## config.mk

```make
export PLATFORM = ihp-sg13g2
export DESIGN_NAME = ahb_gpio_param
export DESIGN_NICKNAME = d
export VERILOG_FILES = /design/src/rtl/ahb_gpio_pkg.sv /design/src/rtl/gpio_in_sync.sv /design/src/rtl/ahb_gpio_param.sv
export SDC_FILE = /design/constraint.sdc
export NUM_CORES = 1
export LEC_CHECK = 0
export BUFFER_PORTS_ARGS = -buffer_cell sg13g2_buf_4
export CAP_MARGIN = 30
export CORE_MARGIN = 18
export CORE_UTILIZATION = 45
export CTS_CLUSTER_SIZE = 8
export DETAILED_ROUTE_END_ITERATION = 7
export PLACE_DENSITY = 0.7
export SLEW_MARGIN = 10
export SYNTH_ARGS = -nofsm -noshare
export SYNTH_HDL_FRONTEND = slang
export SYNTH_HIERARCHICAL = 1
export SYNTH_SLANG_ARGS = --single-unit
```

## constraint.sdc

```tcl
create_clock -name HCLK -period 1.78 [get_ports HCLK]
set_input_delay 0.356 -clock HCLK [delete_from_list [all_inputs] [get_ports HCLK]]
set_output_delay 0.356 -clock HCLK [all_outputs]
set_load 0.005 [all_outputs]
```

## src/rtl/ahb_gpio_pkg.sv

```systemverilog
// rtl/ahb_gpio_pkg.sv - shared constants and types for the AHB GPIO slave
package ahb_gpio_pkg;

   // Register word offsets, i.e. HADDR[4:2]
   localparam logic [2:0] ADDR_DATAOUT = 3'd0;
   localparam logic [2:0] ADDR_DATAIN  = 3'd1;
   localparam logic [2:0] ADDR_DIR     = 3'd2;
   localparam logic [2:0] ADDR_IRQMASK = 3'd3;
   localparam logic [2:0] ADDR_IRQSTAT = 3'd4;
   localparam logic [2:0] ADDR_PARSTAT = 3'd5;

   typedef enum logic [1:0] {
      HTRANS_IDLE   = 2'b00,
      HTRANS_BUSY   = 2'b01,
      HTRANS_NONSEQ = 2'b10,
      HTRANS_SEQ    = 2'b11
   } htrans_e;

   typedef enum logic {
      PAR_EVEN = 1'b0,
      PAR_ODD  = 1'b1
   } par_mode_e;

endpackage

```

## src/rtl/gpio_in_sync.sv

```systemverilog
// rtl/gpio_in_sync.sv - input synchroniser, rising-edge detect and registered parity check
module gpio_in_sync #(
   parameter int DATA_W      = 16,
   parameter int SYNC_STAGES = 2
) (
   input  logic              clk,
   input  logic              reset,
   input  logic [DATA_W:0]   pins,
   input  logic [DATA_W-1:0] dir,
   input  logic              parity_sel,
   output logic [DATA_W-1:0] sync_data,
   output logic [DATA_W-1:0] rise,
   output logic              parity_err
);

   logic [DATA_W:0]   stage [SYNC_STAGES];
   logic [DATA_W:0]   sync_in;
   logic [DATA_W-1:0] prev;

   assign sync_in   = stage[SYNC_STAGES-1];
   assign sync_data = sync_in[DATA_W-1:0];
   // Pins configured as outputs are masked so driving them never raises an interrupt
   assign rise      = sync_in[DATA_W-1:0] & ~prev & ~dir;

   always_ff @(posedge clk) begin
      if (reset) begin
         for (int i = 0; i < SYNC_STAGES; i++) stage[i] <= '0;
         prev       <= '0;
         parity_err <= 1'b0;
      end else begin
         stage[0] <= pins;
         for (int i = 1; i < SYNC_STAGES; i++) stage[i] <= stage[i-1];
         prev       <= sync_in[DATA_W-1:0];
         parity_err <= (^sync_in) != parity_sel;
      end
   end

endmodule

```

## src/rtl/ahb_gpio_param.sv

```systemverilog
// rtl/ahb_gpio_param.sv - AHB-Lite GPIO slave: bus decode, register file, parity generation
module ahb_gpio_param
   import ahb_gpio_pkg::*;
#(
   parameter int DATA_W      = 16,
   parameter int SYNC_STAGES = 2
) (
   input  logic              HCLK,
   input  logic              HRESET,
   input  logic              HSEL,
   input  logic [31:0]       HADDR,
   input  logic [1:0]        HTRANS,
   input  logic              HWRITE,
   input  logic [31:0]       HWDATA,
   input  logic              HREADY,
   output logic              HREADYOUT,
   output logic [31:0]       HRDATA,
   input  logic [DATA_W:0]   GPIOIN,
   output logic [DATA_W:0]   GPIOOUT,
   output logic [DATA_W-1:0] GPIOOE,
   input  logic              PARITYSEL,
   output logic              PARITYERR,
   output logic              IRQ
);

   logic              dp_valid;
   logic              dp_write;
   logic [2:0]        dp_addr;
   logic [DATA_W-1:0] dataout;
   logic [DATA_W-1:0] dir;
   logic [DATA_W-1:0] irqmask;
   logic [DATA_W-1:0] irqstat;
   logic              parstat;
   logic [DATA_W-1:0] sync_data;
   logic [DATA_W-1:0] rise;
   logic [DATA_W-1:0] wdata;
   logic [DATA_W-1:0] stat_clr;
   logic              par_clr;
   logic              wr_en;
   logic              addr_ok;
   logic [DATA_W-1:0] rdata;
   logic              unused_bits;

   gpio_in_sync #(.DATA_W(DATA_W), .SYNC_STAGES(SYNC_STAGES)) u_in_sync (
      .clk        (HCLK),
      .reset      (HRESET),
      .pins       (GPIOIN),
      .dir        (dir),
      .parity_sel (PARITYSEL),
      .sync_data  (sync_data),
      .rise       (rise),
      .parity_err (PARITYERR)
   );

   assign addr_ok  = HSEL & HREADY & ((HTRANS == HTRANS_NONSEQ) | (HTRANS == HTRANS_SEQ));
   assign wr_en    = dp_valid & dp_write;
   assign wdata    = HWDATA[DATA_W-1:0];
   assign stat_clr = (wr_en && dp_addr == ADDR_IRQSTAT) ? wdata : '0;
   assign par_clr  = wr_en && dp_addr == ADDR_PARSTAT && HWDATA[0];

   assign unused_bits = ^{HADDR[31:5], HADDR[1:0], HWDATA[31:DATA_W]};

   always_ff @(posedge HCLK) begin
      if (HRESET) begin
         dp_valid <= 1'b0;
         dp_write <= 1'b0;
         dp_addr  <= '0;
         dataout  <= '0;
         dir      <= '0;
         irqmask  <= '0;
         irqstat  <= '0;
         parstat  <= 1'b0;
      end else begin
         dp_valid <= addr_ok;
         dp_write <= HWRITE;
         dp_addr  <= HADDR[4:2];
         if (wr_en && dp_addr == ADDR_DATAOUT) dataout <= wdata;
         if (wr_en && dp_addr == ADDR_DIR)     dir     <= wdata;
         if (wr_en && dp_addr == ADDR_IRQMASK) irqmask <= wdata;
         // Clear is applied before set so a simultaneous new event survives
         irqstat <= (irqstat & ~stat_clr) | rise;
         parstat <= (parstat & ~par_clr) | PARITYERR;
      end
   end

   always_comb begin
      rdata = '0;
      if (dp_valid && !dp_write) begin
         case (dp_addr)
            ADDR_DATAOUT: rdata = dataout;
            ADDR_DATAIN:  rdata = sync_data;
            ADDR_DIR:     rdata = dir;
            ADDR_IRQMASK: rdata = irqmask;
            ADDR_IRQSTAT: rdata = irqstat;
            ADDR_PARSTAT: rdata = {{(DATA_W-1){1'b0}}, parstat};
            default:      rdata = '0;
         endcase
      end
   end

   assign HRDATA    = {{(32-DATA_W){1'b0}}, rdata};
   assign HREADYOUT = 1'b1;
   assign GPIOOUT   = {(^dataout) ^ PARITYSEL, dataout};
   assign GPIOOE    = dir;
   assign IRQ       = |(irqstat & irqmask);

endmodule

```

Word level (Yosys, flattened, before mapping)
Memories as Yosys holds them, arrays and structs flattened.
Cells that the tools add are included.
- bits in latches: 0
- register bits: 87
- output and inout port bits: 68
- memory bits (writable): 34
- word-level logic and storage cells: 57
- input bits: 89
- memories kept: 1
- memory bits (read-only): 0
- memory list (memory ; words ; width ; rd ports ; clocked after memory_dff ; write ports ; RTL line ; source):
    u_in_sync.stage ; 2 ; 17 ; 2 ; 0 ; 2 ; gpio_in_sync.sv:16 ; logic [DATA_W:0] stage [SYNC_STAGES];
- bitwise operators: 18
- equal/unequal tests: 8
- div/mod/pow operators: 0
- $lt $le $gt $ge: 0
- multiply operators: 0
- multiplexer cells: 8
- add/sub/neg operators: 0
- reduce and logical (&&, ||, !) cells: 12
- shifts and indexed selects: 0
- operator list (kind ; number):
    $pmux W16 S6 ; 1
    $and A16 B16 Y16 ; 4
    $not A16 Y16 ; 3
    $mux W17 ; 2
    $mux W16 ; 2
    $reduce_xor A17 Y1 ; 1
    $or A16 B16 Y16 ; 1
    $reduce_or A16 Y1 ; 1
    $reduce_xor A16 Y1 ; 1
    $logic_and A1 B1 Y1 ; 7
    $eq A3 B2 Y1 const B ; 2
    $eq A3 B3 Y1 const B ; 2
    $and A1 B1 Y1 ; 4
    $eq A2 B2 Y1 const B ; 2
    $or A1 B1 Y1 ; 4
    $eq A3 B1 Y1 const B ; 1
    $logic_not A3 Y1 ; 1
    $mux W1 ; 3
    $logic_not A1 Y1 ; 1
    $ne A1 B1 Y1 ; 1
    $not A1 Y1 ; 1
    $xor A1 B1 Y1 ; 1

Depth between registers and ports, before layout
Gate-level depths: netlist of run 1.
- depth in word-level cells: 6
- mapped depth: 7
- mapped depth without buffers: 5

Hierarchy
Netlist of run 1, hierarchy kept.
- by module, submodules not included (module ; cells an instance ; instances ; seq. area each (um^2) ; area each (um^2)):
    ahb_gpio_param ; 440 ; 1 ; 3429.2 ; 7105.6
    gpio_in_sync ; 175 ; 1 ; 2498.4 ; 3588.9

Worst setup path after synthesis of run 1
OpenSTA, ideal clock, no wires.
- path type: input port to output port
- from: in PARITYSEL
- to: out GPIOOUT[16]
- setup slack: 0.538 ns
- data arrival time: 0.886 ns
- stages: 5
- data required time: 1.424 ns
- buffers on the path: 0
- cells stage by stage: xor2_1 xnor2_1 xnor2_1 xnor2_1 xnor2_1
- longest elaborated chain between the ends: 1
- RTL lines (what ; RTL line ; source):
    from (decl) ; ahb_gpio_param.sv:21 ; input logic PARITYSEL,
    $xor A1 B1 Y1 ; ahb_gpio_param.sv:103 ; assign GPIOOUT = {(^dataout) ^ PARITYSEL, dataout};
    to (decl) ; ahb_gpio_param.sv:19 ; output logic [DATA_W:0] GPIOOUT,
Every way passes these cells.

Final worst setup path of run 1
- from: reg dp_addr[1]
- to: out HRDATA[8]
- longest elaborated chain between the ends: 3
- elaborated cells on any way between the ends: 8
- those cells by class: 5 x eq/ne; 2 x mux; 1 x reduce/logical
- RTL lines (what ; RTL line ; source):
    from (decl) ; ahb_gpio_param.sv:28 ; logic [2:0] dp_addr;
    from (signal assigned) ; ahb_gpio_param.sv:76 ; dp_addr <= HADDR[4:2];
    $eq A3 B3 Y1, or another cell as far along ; ahb_gpio_param.sv:89 ; case (dp_addr)
    $pmux W16 S6 * ; ahb_gpio_param.sv:89 ;
    $mux W16 * ; ahb_gpio_param.sv:88 ; if (dp_valid && !dp_write) begin
    to (decl) ; ahb_gpio_param.sv:17 ; output logic [31:0] HRDATA,
Every way passes the cells marked *; elsewhere a longest branch is shown, timed or not.

==> metrics.txt, run 1 <==
status=finished, violations left; violations in the final reports=max-fanout violations; Initial Util=0.461; initial drt markers=254; capture point of the worst path=HRDATA[8]; vias per std cell=5.47; Synth Register Bits=121; crit end category=output port; number of remaining DRC errors=0; compound-cell area share of the yosys netlist=0.123; Clock transition at path regs=0.03 ns; Wirelength per Cell=25.8 um; CTS Hold Bufs=0; Worst Setup Start Kind=register; Synth cell types=32; post-synthesis mux area share=0.0190; die area=about 36000 um^2; Crit Reg-Reg Endpoint=irqmask[8]; Sw Pwr=0.00126 W; Layout Skew=0.0110 ns; CTS H-tree lvls=5; area of placed instances=between 10000 and 15000 um^2; DRT Wirelength=23100 um; most frequent cells in the layout=tiehi (122), dfrbpq_1 (109), buf_4 (96); top cell type's share of synthesized area=0.554; post-synthesis cell area=about 11000 um^2; via count=roughly 5k; PD cells=542 nW/um^2; hpwl dp=between 15000 and 20000 um; antenna violations before repair=0; 1st-pass router iterations=4; CP arrival=between 1 and 1.5 ns; CTS Sinks=approximately 120; GRT Util Overall=0.0861; CP max FO=7; nets@finish=980; largest family of logic cells by synthesized area=simple AND/OR/NAND/NOR gates; Slew Limit Headroom=0.882; port buffer count=93; R2R setup slack=0.53 ns; commonest non-fill, non-tap cell in the layout=tiehi; Reg power frac=0.485; Synth Warn #=4; max-fanout violation count=1; Final WS setup=0.0564 ns; Lkg Pwr=644 nW; die height=190 um; Min Clock Period, post-route=1.72 ns; reg2reg path depth=6; Worst Tran Pin Value=0.297 ns; Synth-to-Final Area Change=35.6%; Tap Cells=0; Pins Over Slew Limit=0; Gate Count Post-Synth=615; total global routing overflow=0; pin count of the biggest net entering global routing=17; Worst Min Path Start=HADDR[3]; Internal=0.00661 W; core footprint=23200 um^2; syn avg cell area=17.4 um^2; Worst Setup SP=dp_addr[1]; row count=40; RR Startpoint=dp_addr[1]; ys flop type=dfrbpq_1; worst IR drop on VDD=15900 uV; Place WS=0.198 ns; Crit Path Category=reg -> out; first-pass GRT wire length=35000 um; leading area contributor after synthesis=dfrbpq_1; clock root cell=buf_8; vias in the first global route=between 4k and 5k; Die Wd=about 190 um; share of layout cells above drive strength 1=0.250; Final Hold Viols=0; Inserted Clock Buffers=just under 50; Worst Hold Class=in -> reg; xor and xnor fraction of the mapped netlist area=0.0434; CTS tree=built; Sw Ratio=0.160; simple-gate portion of the synthesized area=0.187; clk buf depth=3; Final period util=0.968; Comb power frac=0.042; RD Place Congestion=~0.54; number of routed nets with antenna violations=0; CP Data Required Time=approximately 1.4 ns; Ant. Diodes=0; fmax=580 MHz; Final Cell Area=14500 um^2; clock share of power=0.472; most area-consuming cells after synthesis=dfrbpq_1 (55%), nand2_1 (6.4%), a21oi_1 (5.9%); Ports=157; sequential-to-total area share from yosys stat=0.554; max cap viols=0; setup violators final=0; Worst-Skew Late Latency=between 0.3 and 0.4 ns
-- cell type report --
| type | instances | area [um^2] |
|---|---|---|
| clock buffers | 49 | 1500 |
| clock inverters | 7 | 38.1 |
| fillers | 1190 | 8720 |
| inverters | 18 | 98.0 |
| multi-input cells | 406 | 4020 |
| flip-flops and latches | 121 | 5950 |
| tie cells | 138 | 1000 |
| repair buffers | 157 | 1900 |
-- through the flow --
stage / util / setup TNS [ns] / hold WS [ns] / total power (W) / instances
detailed placement: 0.546 / 0 / 0.248 / 0.00415 / 820
floorplan: - / 0 / 0.246 / 0.00403 / 750
global placement: 0.546 / 0 / 0.249 / 0.00414 / 820
finish: 0.625 / 0 / 0.137 / 0.00787 / 896
global route: 0.625 / -0.0563 / 0.107 / 0.00809 / 896
CTS: 0.615 / 0 / 0.119 / 0.00787 / 879
-- timing repair --
action / in CTS / in global routing
setup buffers: 3 / 17
hold endpoints to repair: 0 / 0
setup endpoints to repair: 16 / 17
pin swaps: 2 / 17
gates resized for setup: 11 / 22
-- critical path: stages, from the launching register on --
cell and delay (ns):
dfrbpq_2 0.24, buf_1 0.11, nor2_2 0.07, buf_2 0.12, a22oi_1 0.11, a21oi_1 0.11, a21oi_2 0.05, nor2_1 0.08
buf_4 0.11
-- per-layer routing --
layer | GRT usage | wire, um
Metal3 | 0.137 | 10200
Metal2 | 0.212 | 11700
Metal4 | 0.00458 | 1280
Metal5 | 0 | 8
-- state kept, by name, indices dropped and copies added, names as in the netlist --
name / cells
dp_valid: 1
parstat: 1
u_in_sync/parity_err: 1
dp_write: 1
irqmask: 16
u_in_sync/stage: 34
dp_addr: 3
irqstat: 16
GPIOOE: 16
u_in_sync/prev: 16
dataout: 16
-- power groups by stage --
stage	logic [W]	clock network [W]	registers, W
CTS	0.000308	0.00375	0.00382
global placement	0.000297	0	0.00384
detailed placement	0.000302	0	0.00384
floorplan	0.000200	0	0.00383
finish	0.000331	0.00372	0.00382
global route	0.000365	0.00390	0.00382
-- how the worst min path moves through the flow --
stage          cells after the start  slack [ns]                     end
2_1_floorplan                      1        0.25  u_in_sync/stage[0][17]
3_3_place_gp                       1        0.25  u_in_sync/stage[0][33]
5_1_grt                            2        0.11              dp_addr[1]
3_5_place_dp                       1        0.25  u_in_sync/stage[0][30]
6_report                           2        0.14              dp_addr[1]
4_1_cts                            2        0.12              dp_addr[1]
-- Yosys cell counts (2+ instances only) --
master,instances
buf_8,4
tiehi,2
nand2_1,94
a21oi_1,69
nor2_1,45
nor3_2,2
xor2_1,5
buf_16,2
nand4_1,3
nor2b_2,2
buf_4,3
buf_2,7
xnor2_1,27
nor3_1,16
a22oi_1,37
buf_1,51
nand2_2,22
and2_1,5
inv_1,18
nor2b_1,42
a21oi_2,20
mux2_1,7
dfrbpq_1,121
mux4_1,2
nand2b_1,2
-- logic make-up after synthesis --
group                     after synthesis
and+or+nand+nor                       239
AOI/OAI and AO/OA                     126
DFF                                   121
buffers and inverters                  85
xor gates and xnor gates               32
muxes                                   9
other                                   3
Power figures use the tool's default switching activity.
==> run 2, diff against run 1 <==
- CTS_BUF_LIST: default -> sg13g2_buf_4 sg13g2_buf_8 sg13g2_buf_16
- SYNTH_HIERARCHICAL: 1 -> default
==> metrics.txt, run 2 <==
status=finished, violations left; violations in the final reports=max-fanout violations; Final Hold Viols=0 (unchanged); Synth-to-Final Area Change=35.3%; RR Startpoint=dp_addr[2]; post-synthesis mux area share=0.0386 (+0.0196); Crit Path Category=reg -> out; first-pass GRT wire length=36000 um (+2.9%); Initial Util=0.463 (+0.00277); unrepaired setup endpoints after global routing=yes; post-synthesis cell area=10900 um^2 (+1.5%); fmax=580 MHz (about the same); setup violators final=0 (unchanged); port buffer count=93 (unchanged); CP Buf/Inv Count=2 (-1); Synth Warn #=1 (-3); CP arrival=1.37 ns (about the same); Min Clock Period, post-route=1.72 ns (-0.000833 ns); PD cells=535 nW/um^2 (-1.4%); hpwl dp=18000 um (+3.0%); Synth cell types=33 (+3.1%); vias in the first global route=5112 (+4.7%); Worst Hold Class=in -> reg; Gate Count Post-Synth=617 (+0.33%); Ports=157 (unchanged); wire length on Metal2=11800 um (+0.62%); clk buf depth=3 (unchanged); CP Data Required Time=1.42 ns (about the same); capture point of the worst path=HRDATA[11]; via count=4920 (+0.37%); total global routing overflow=0 (unchanged); Clock transition at path regs=0.02 ns (about the same); CTS H-tree lvls=5 (unchanged); reg2reg path depth=7 (+1); Die Wd=191 um (+0.62%); die height=191 um (+0.62%); RD Place Congestion=0.540 (+0.37%); simple-gate portion of the synthesized area=0.195 (+0.00852); top cell type's share of synthesized area=0.546 (-0.00843); Crit path max-delay family=buffers and inverters; clock root cell=buf_8; CTS tree=built; die area=36600 um^2 (+1.3%); Lkg Pwr=643 nW (-0.15%); Worst Setup SP=dp_addr[0]; CP max FO=7 (unchanged); GRT Util Overall=0.0878 (+0.00168); vias per std cell=5.41 (-1.1%); Reg with most FFs=u_in_sync.stage; antenna violations before repair=0 (unchanged); Wirelength per Cell=25.8 um (+0.12%); compound-cell area share of the yosys netlist=0.111 (-0.0121); most area-consuming cells after synthesis=dfrbpq_1 (55%), nand2_1 (6.1%), a21oi_1 (4.9%); crit end category=output port; Tap Cells=0 (unchanged); syn avg cell area=17.6 um^2 (+1.2%); Slew Limit Headroom=0.874 (-0.00729); Ant. Diodes=0 (unchanged); initial drt markers=250 (-1.6%); Fill cells=1218 (+2.4%); xor and xnor fraction of the mapped netlist area=0.0428 (-0.000661); max-fanout violation count=1 (unchanged); Synth Register Bits=121 (unchanged); Metal4 wire length=995 um (-22%); Worst Setup Start Kind=register; number of routed nets with antenna violations=0 (unchanged); worst IR drop on VDD=4310 uV (-73%); number of remaining DRC errors=0 (unchanged); Worst-Skew Late Latency=0.36 ns (about the same); largest stage delay on the critical path=0.23 ns (about the same); largest family of logic cells by synthesized area=simple AND/OR/NAND/NOR gates; max reg flops=34 (unchanged); leading area contributor after synthesis=dfrbpq_1; CTS Sinks=121 (unchanged); CP cell instances=nor2b_1, buf_1, a22oi_1, or2_1, a21oi_1, buf_4; 1st-pass router iterations=5 (+1); pin count of the biggest net entering global routing=17 (unchanged); DRT Wirelength=23500 um (+1.6%); Final period util=0.968 (about the same); CTS Hold Bufs=0 (unchanged); top post-synthesis cells by count=dfrbpq_1 (121), nand2_1 (92), a21oi_1 (59); Final WS setup=0.0572 ns (+0.000833 ns); row count=40 (unchanged); Worst Tran Pin Value=0.315 ns (+0.0183 ns); top-count cell post-synth=dfrbpq_1; sequential-to-total area share from yosys stat=0.546 (-0.00843); R2R setup slack=0.40 ns (-0.13 ns); Place WS=0.298 ns (+0.0995 ns); share of layout cells above drive strength 1=0.241 (-0.00908); Metal3 WL post-DR=10600 um (+4.3%); max cap viols=0 (unchanged); ys flop type=dfrbpq_1; Pins Over Slew Limit=0 (unchanged); nets@finish=993 (+1.3%); Crit Reg-Reg Endpoint=irqstat[12]; Crit. path cell count=6 (-2); Max stage delay cell, worst path=dfrbpq_2; total power=0.00786 W (-0.14%); core footprint=23400 um^2 (+0.94%); commonest non-fill, non-tap cell in the layout=tiehi; Inserted Clock Buffers=49 (unchanged); Layout Skew=0.00629 ns (-0.00476 ns); most frequent cells in the layout=tiehi (122), dfrbpq_1 (112), buf_4 (95)
run 2: cell types whose count changed in the layout (fill, tap and decap cells not counted), sizes merged, moves of 2 or more:
cell,before,now
nor2,46,43
a22oi,37,33
nor2b,44,40
mux2,7,21
or2,1,21
nand3,1,5
a21oi,89,79
and2,5,3
buf,206,204
run 2: final cells by class:
class,instances,area (um^2),share of cell area
clock buffers,49,1500,0.102
inverters,19,116,0.00790
multi-input cells,420,4230,0.288
repair buffers,155,1850,0.126
tie cells,138,1000,0.0682
flip-flops and latches,121,5940,0.405
clock inverters,7,38.1,0.00259
run 2: cells by family after synthesis:
group                     count (synthesis)
AOI/OAI and AO/OA                       114
xor gates and xnor gates                 32
buffers and inverters                    74
DFF                                     121
muxes                                    22
other                                     2
and+or+nand+nor                         252
run 2: worst min-delay path by stage:
stage | depth (start not counted) | slack, ns | end | start
finish | 2 | 0.15 | u_in_sync.stage[0][11] | GPIOIN[11]
global route | 2 | 0.11 | u_in_sync.stage[0][6] | GPIOIN[6]
CTS | 2 | 0.12 | u_in_sync.stage[0][11] | GPIOIN[11]
detailed placement | 1 | 0.25 | u_in_sync.stage[0][27] | u_in_sync.stage[0][10]
global placement | 1 | 0.25 | u_in_sync.stage[0][27] | u_in_sync.stage[0][10]
floorplan | 1 | 0.25 | u_in_sync.stage[0][17] | u_in_sync.stage[0][0]
run 2: report_power, final:
part | internal, W | switching [W]
sequential | 0.00378 | 0.0000416
combinational | 0.000156 | 0.000170
clock | 0.00267 | 0.00104
run 2: what timing repair did:
item	CTS	global route
setup buffers	0	7
setup endpoints to repair	12	13
cloned	0	0
pin swaps	0	7
resized for setup	9	13
run 2: stage by stage:
step	cell area (um^2)	std cells	setup TNS (ns)	hold WS, ns	util
global placement	13000	846	0	0.249	0.556
floorplan	11800	753	0	0.246	-
global route	14700	909	-0.257	0.110	0.627
CTS	14600	902	0	0.121	0.623
detailed placement	13000	846	0	0.249	0.556
finish	14700	909	0	0.146	0.627
run 2: metal layers:
metal | vias to the layer above | global-route usage | part of all wire
Metal5 | - | 0 | 0.0060
Metal4 | 16 | 0.00171 | 0.042
Metal2 | 2178 | 0.214 | 0.50
Metal3 | 155 | 0.143 | 0.45
Metal1 | 2571 | - | -
run 2: worst reg2reg max path, delay by kind of cell (launching register included):
| family | cells | stage delay [ns] |
|---|---|---|
| simple gates | 4 | 0.52 |
| flops | 1 | 0.23 |
| buf+inv | 2 | 0.44 |
| compound gates | 1 | 0.07 |
==> run 3, diff against run 2 <==
==> constraint.sdc (replaced) <==
create_clock -name HCLK -period 1.78 [get_ports HCLK]
set_input_delay 0.356 -clock HCLK [delete_from_list [all_inputs] [get_ports HCLK]]
set_output_delay 0.356 -clock HCLK [all_outputs]
set_load 0.02 [all_outputs]
==> metrics.txt, run 3 (synthesis results as in run 2) <==
GRT Util Overall=0.0897 (+0.00195); R2R setup slack=0.37 ns (-0.03 ns); port buffer count=93 (unchanged); first-pass GRT wire length=36500 um (+1.4%); area of placed instances=13100 um^2 (+0.28%); Sw Pwr=0.00128 W (+2.5%); Pins Over Slew Limit=0 (unchanged); placed insts=852 (+0.71%); CP arrival=1.40 ns (+0.03 ns); Metal3 WL post-DR=10600 um (+0.14%); Worst-Skew Late Latency=0.37 ns (about the same); Crit Reg-Reg Endpoint=irqmask[3]; Crit path max-delay family=buffers and inverters; share of layout cells above drive strength 1=0.246 (+0.00526); CP Data Required Time=1.42 ns (about the same); status=finished, violations left; commonest non-fill, non-tap cell in the layout=tiehi; 1st-pass router iterations=4 (-1); Clock transition at path regs=0.02 ns (about the same); Comb power frac=0.045 (+0.003); setup violators final=0 (unchanged); crit end category=output port; PD cells=533 nW/um^2 (-0.41%); Final Cell Area=14800 um^2 (+0.89%); Max stage delay cell, worst path=dfrbpq_2; Cell Count, Final, Fillers Out=918 (+0.99%); antenna violations before repair=0 (unchanged); CTS Sinks=121 (unchanged); violations in the final reports=max-fanout violations; CP Buf/Inv Count=4 (+2); number of routed nets with antenna violations=0 (unchanged); hpwl dp=18700 um (+3.4%); max-fanout violation count=1 (unchanged); Ant. Diodes=0 (unchanged); Reg power frac=0.484 (-0.002); Metal4 wire length=1340 um (+35%); Min Clock Period, post-route=1.76 ns (+0.0357 ns); most frequent cells in the layout=tiehi (122), dfrbpq_1 (113), buf_4 (93); Synth-to-Final Area Change=36.5%; fmax=569 MHz (-2.0%); pin count of the biggest net entering global routing=17 (unchanged); Tap Cells=0 (unchanged); Worst Tran Pin Value=0.508 ns (+0.193 ns); RR Startpoint=dp_addr[1]; nets@finish=1002 (+0.91%); reg2reg path depth=6 (-1); Lkg Pwr=645 nW (+0.29%); Worst Hold Class=in -> reg; Final Hold Viols=0 (unchanged); CTS H-tree lvls=5 (unchanged); Worst Setup SP=dp_addr[0]; CP cell instances=buf_8, buf_2, buf_8, mux2_1, a221oi_1, nor2_2, buf_4; clock root cell=buf_8; clock share of power=0.471 (about the same); Die Wd=191 um (unchanged); worst IR drop on VDD=12600 uV (+190%); unrepaired setup endpoints after global routing=yes; via count=5003 (+1.7%); wire length on Metal2=12000 um (+2.3%); Slew Limit Headroom=0.797 (-0.0770); Ports=157 (unchanged); die area=36600 um^2 (unchanged); total global routing overflow=0 (unchanged); vias in the first global route=5133 (+0.41%); largest stage delay on the critical path=0.21 ns (-0.02 ns); initial drt markers=367 (+47%); CTS tree=built; core footprint=23400 um^2 (unchanged); hold endpoint=u_in_sync.stage[0][5]; max reg flops=34 (unchanged); Worst Min Path Start=GPIOIN[5]; RD Place Congestion=0.541 (about the same); Inserted Clock Buffers=49 (unchanged); most used cell, CP=buf_8; Initial Util=0.463 (unchanged); Worst Setup Start Kind=register; Final period util=0.988 (+0.0201); max cap viols=0 (unchanged); Layout Skew=0.00602 ns (-0.000270 ns); CP max FO=8 (+1); Sw Ratio=0.162 (+0.00314); row count=40 (unchanged); die height=191 um (unchanged); DRT Wirelength=24000 um (+2.1%); number of remaining DRC errors=0 (unchanged); clk buf depth=3 (unchanged); Internal=0.00661 W (about the same); vias per std cell=5.45 (+0.69%); Wirelength per Cell=26.1 um (+1.1%); worst hold path cell count=2 (unchanged); Reg with most FFs=u_in_sync.stage; Crit Path Category=reg -> out; Fin Hold WS=0.142 ns (-0.00388 ns); post-route setup TNS=0 ns (unchanged)
==> run 3: changes by cell type in the layout (fill, tap and decap cells not counted), sizes merged <==
| cell | previous run | this run |
|---|---|---|
| buf | 204 | 213 |
==> run 3: what timing repair did <==
action / CTS / global route
endpoints found under the setup margin: 16 / 16
hold buffers: 0 / 0
hold endpoints to repair: 0 / 0
setup buffers: 0 / 10
resized for setup: 14 / 20
pin swaps: 3 / 7
==> run 3: cell type report <==
type                            instances  area [um^2]
Clock inverter                          7         38.1
Inverter                               19          116
Fill cell                            1175         8620
Multi-Input combinational cell        420         4270
Sequential cell                       121         5940
Clock buffer                           49         1500
Tie cell                              138         1000
Timing Repair Buffer                  164         1950
==> run 3: worst max path at each step <==
stage | cells past startpoint | slack, ns | end
2_1_floorplan | 5 | 0.45 | GPIOOUT[16]
3_3_place_gp | 7 | 0.29 | GPIOOUT[16]
3_5_place_dp | 8 | 0.15 | HRDATA[1]
4_1_cts | 7 | -0.003 | HRDATA[15]
5_1_grt | 6 | -0.07 | GPIOOUT[16]
6_report | 7 | 0.02 | HRDATA[15]
==> run 3: metal layers <==
metal	vias to the layer above	share of wire	global-route usage
Metal2	2212	0.50	0.222
Metal3	184	0.44	0.141
Metal5	-	0	0
Metal4	0	0.056	0.00512
Metal1	2607	-	-
==> run 3: power by group through the flow <==
stage	registers, W	logic (W)	clock network (W)
6_report	0.00382	0.000352	0.00372
2_1_floorplan	0.00383	0.000216	0
3_5_place_dp	0.00385	0.000329	0
4_1_cts	0.00382	0.000335	0.00375
5_1_grt	0.00383	0.000389	0.00390
3_3_place_gp	0.00384	0.000323	0
==> run 3: stage by stage <==
step	power (W)	util	setup slack (ns)
6_report	0.00789	0.632	0.0215
5_1_grt	0.00811	0.632	-0.0745
4_1_cts	0.00791	0.625	-0.00337
3_5_place_dp	0.00418	0.557	0.152
3_3_place_gp	0.00417	0.557	0.293
2_1_floorplan	0.00405	-	0.454
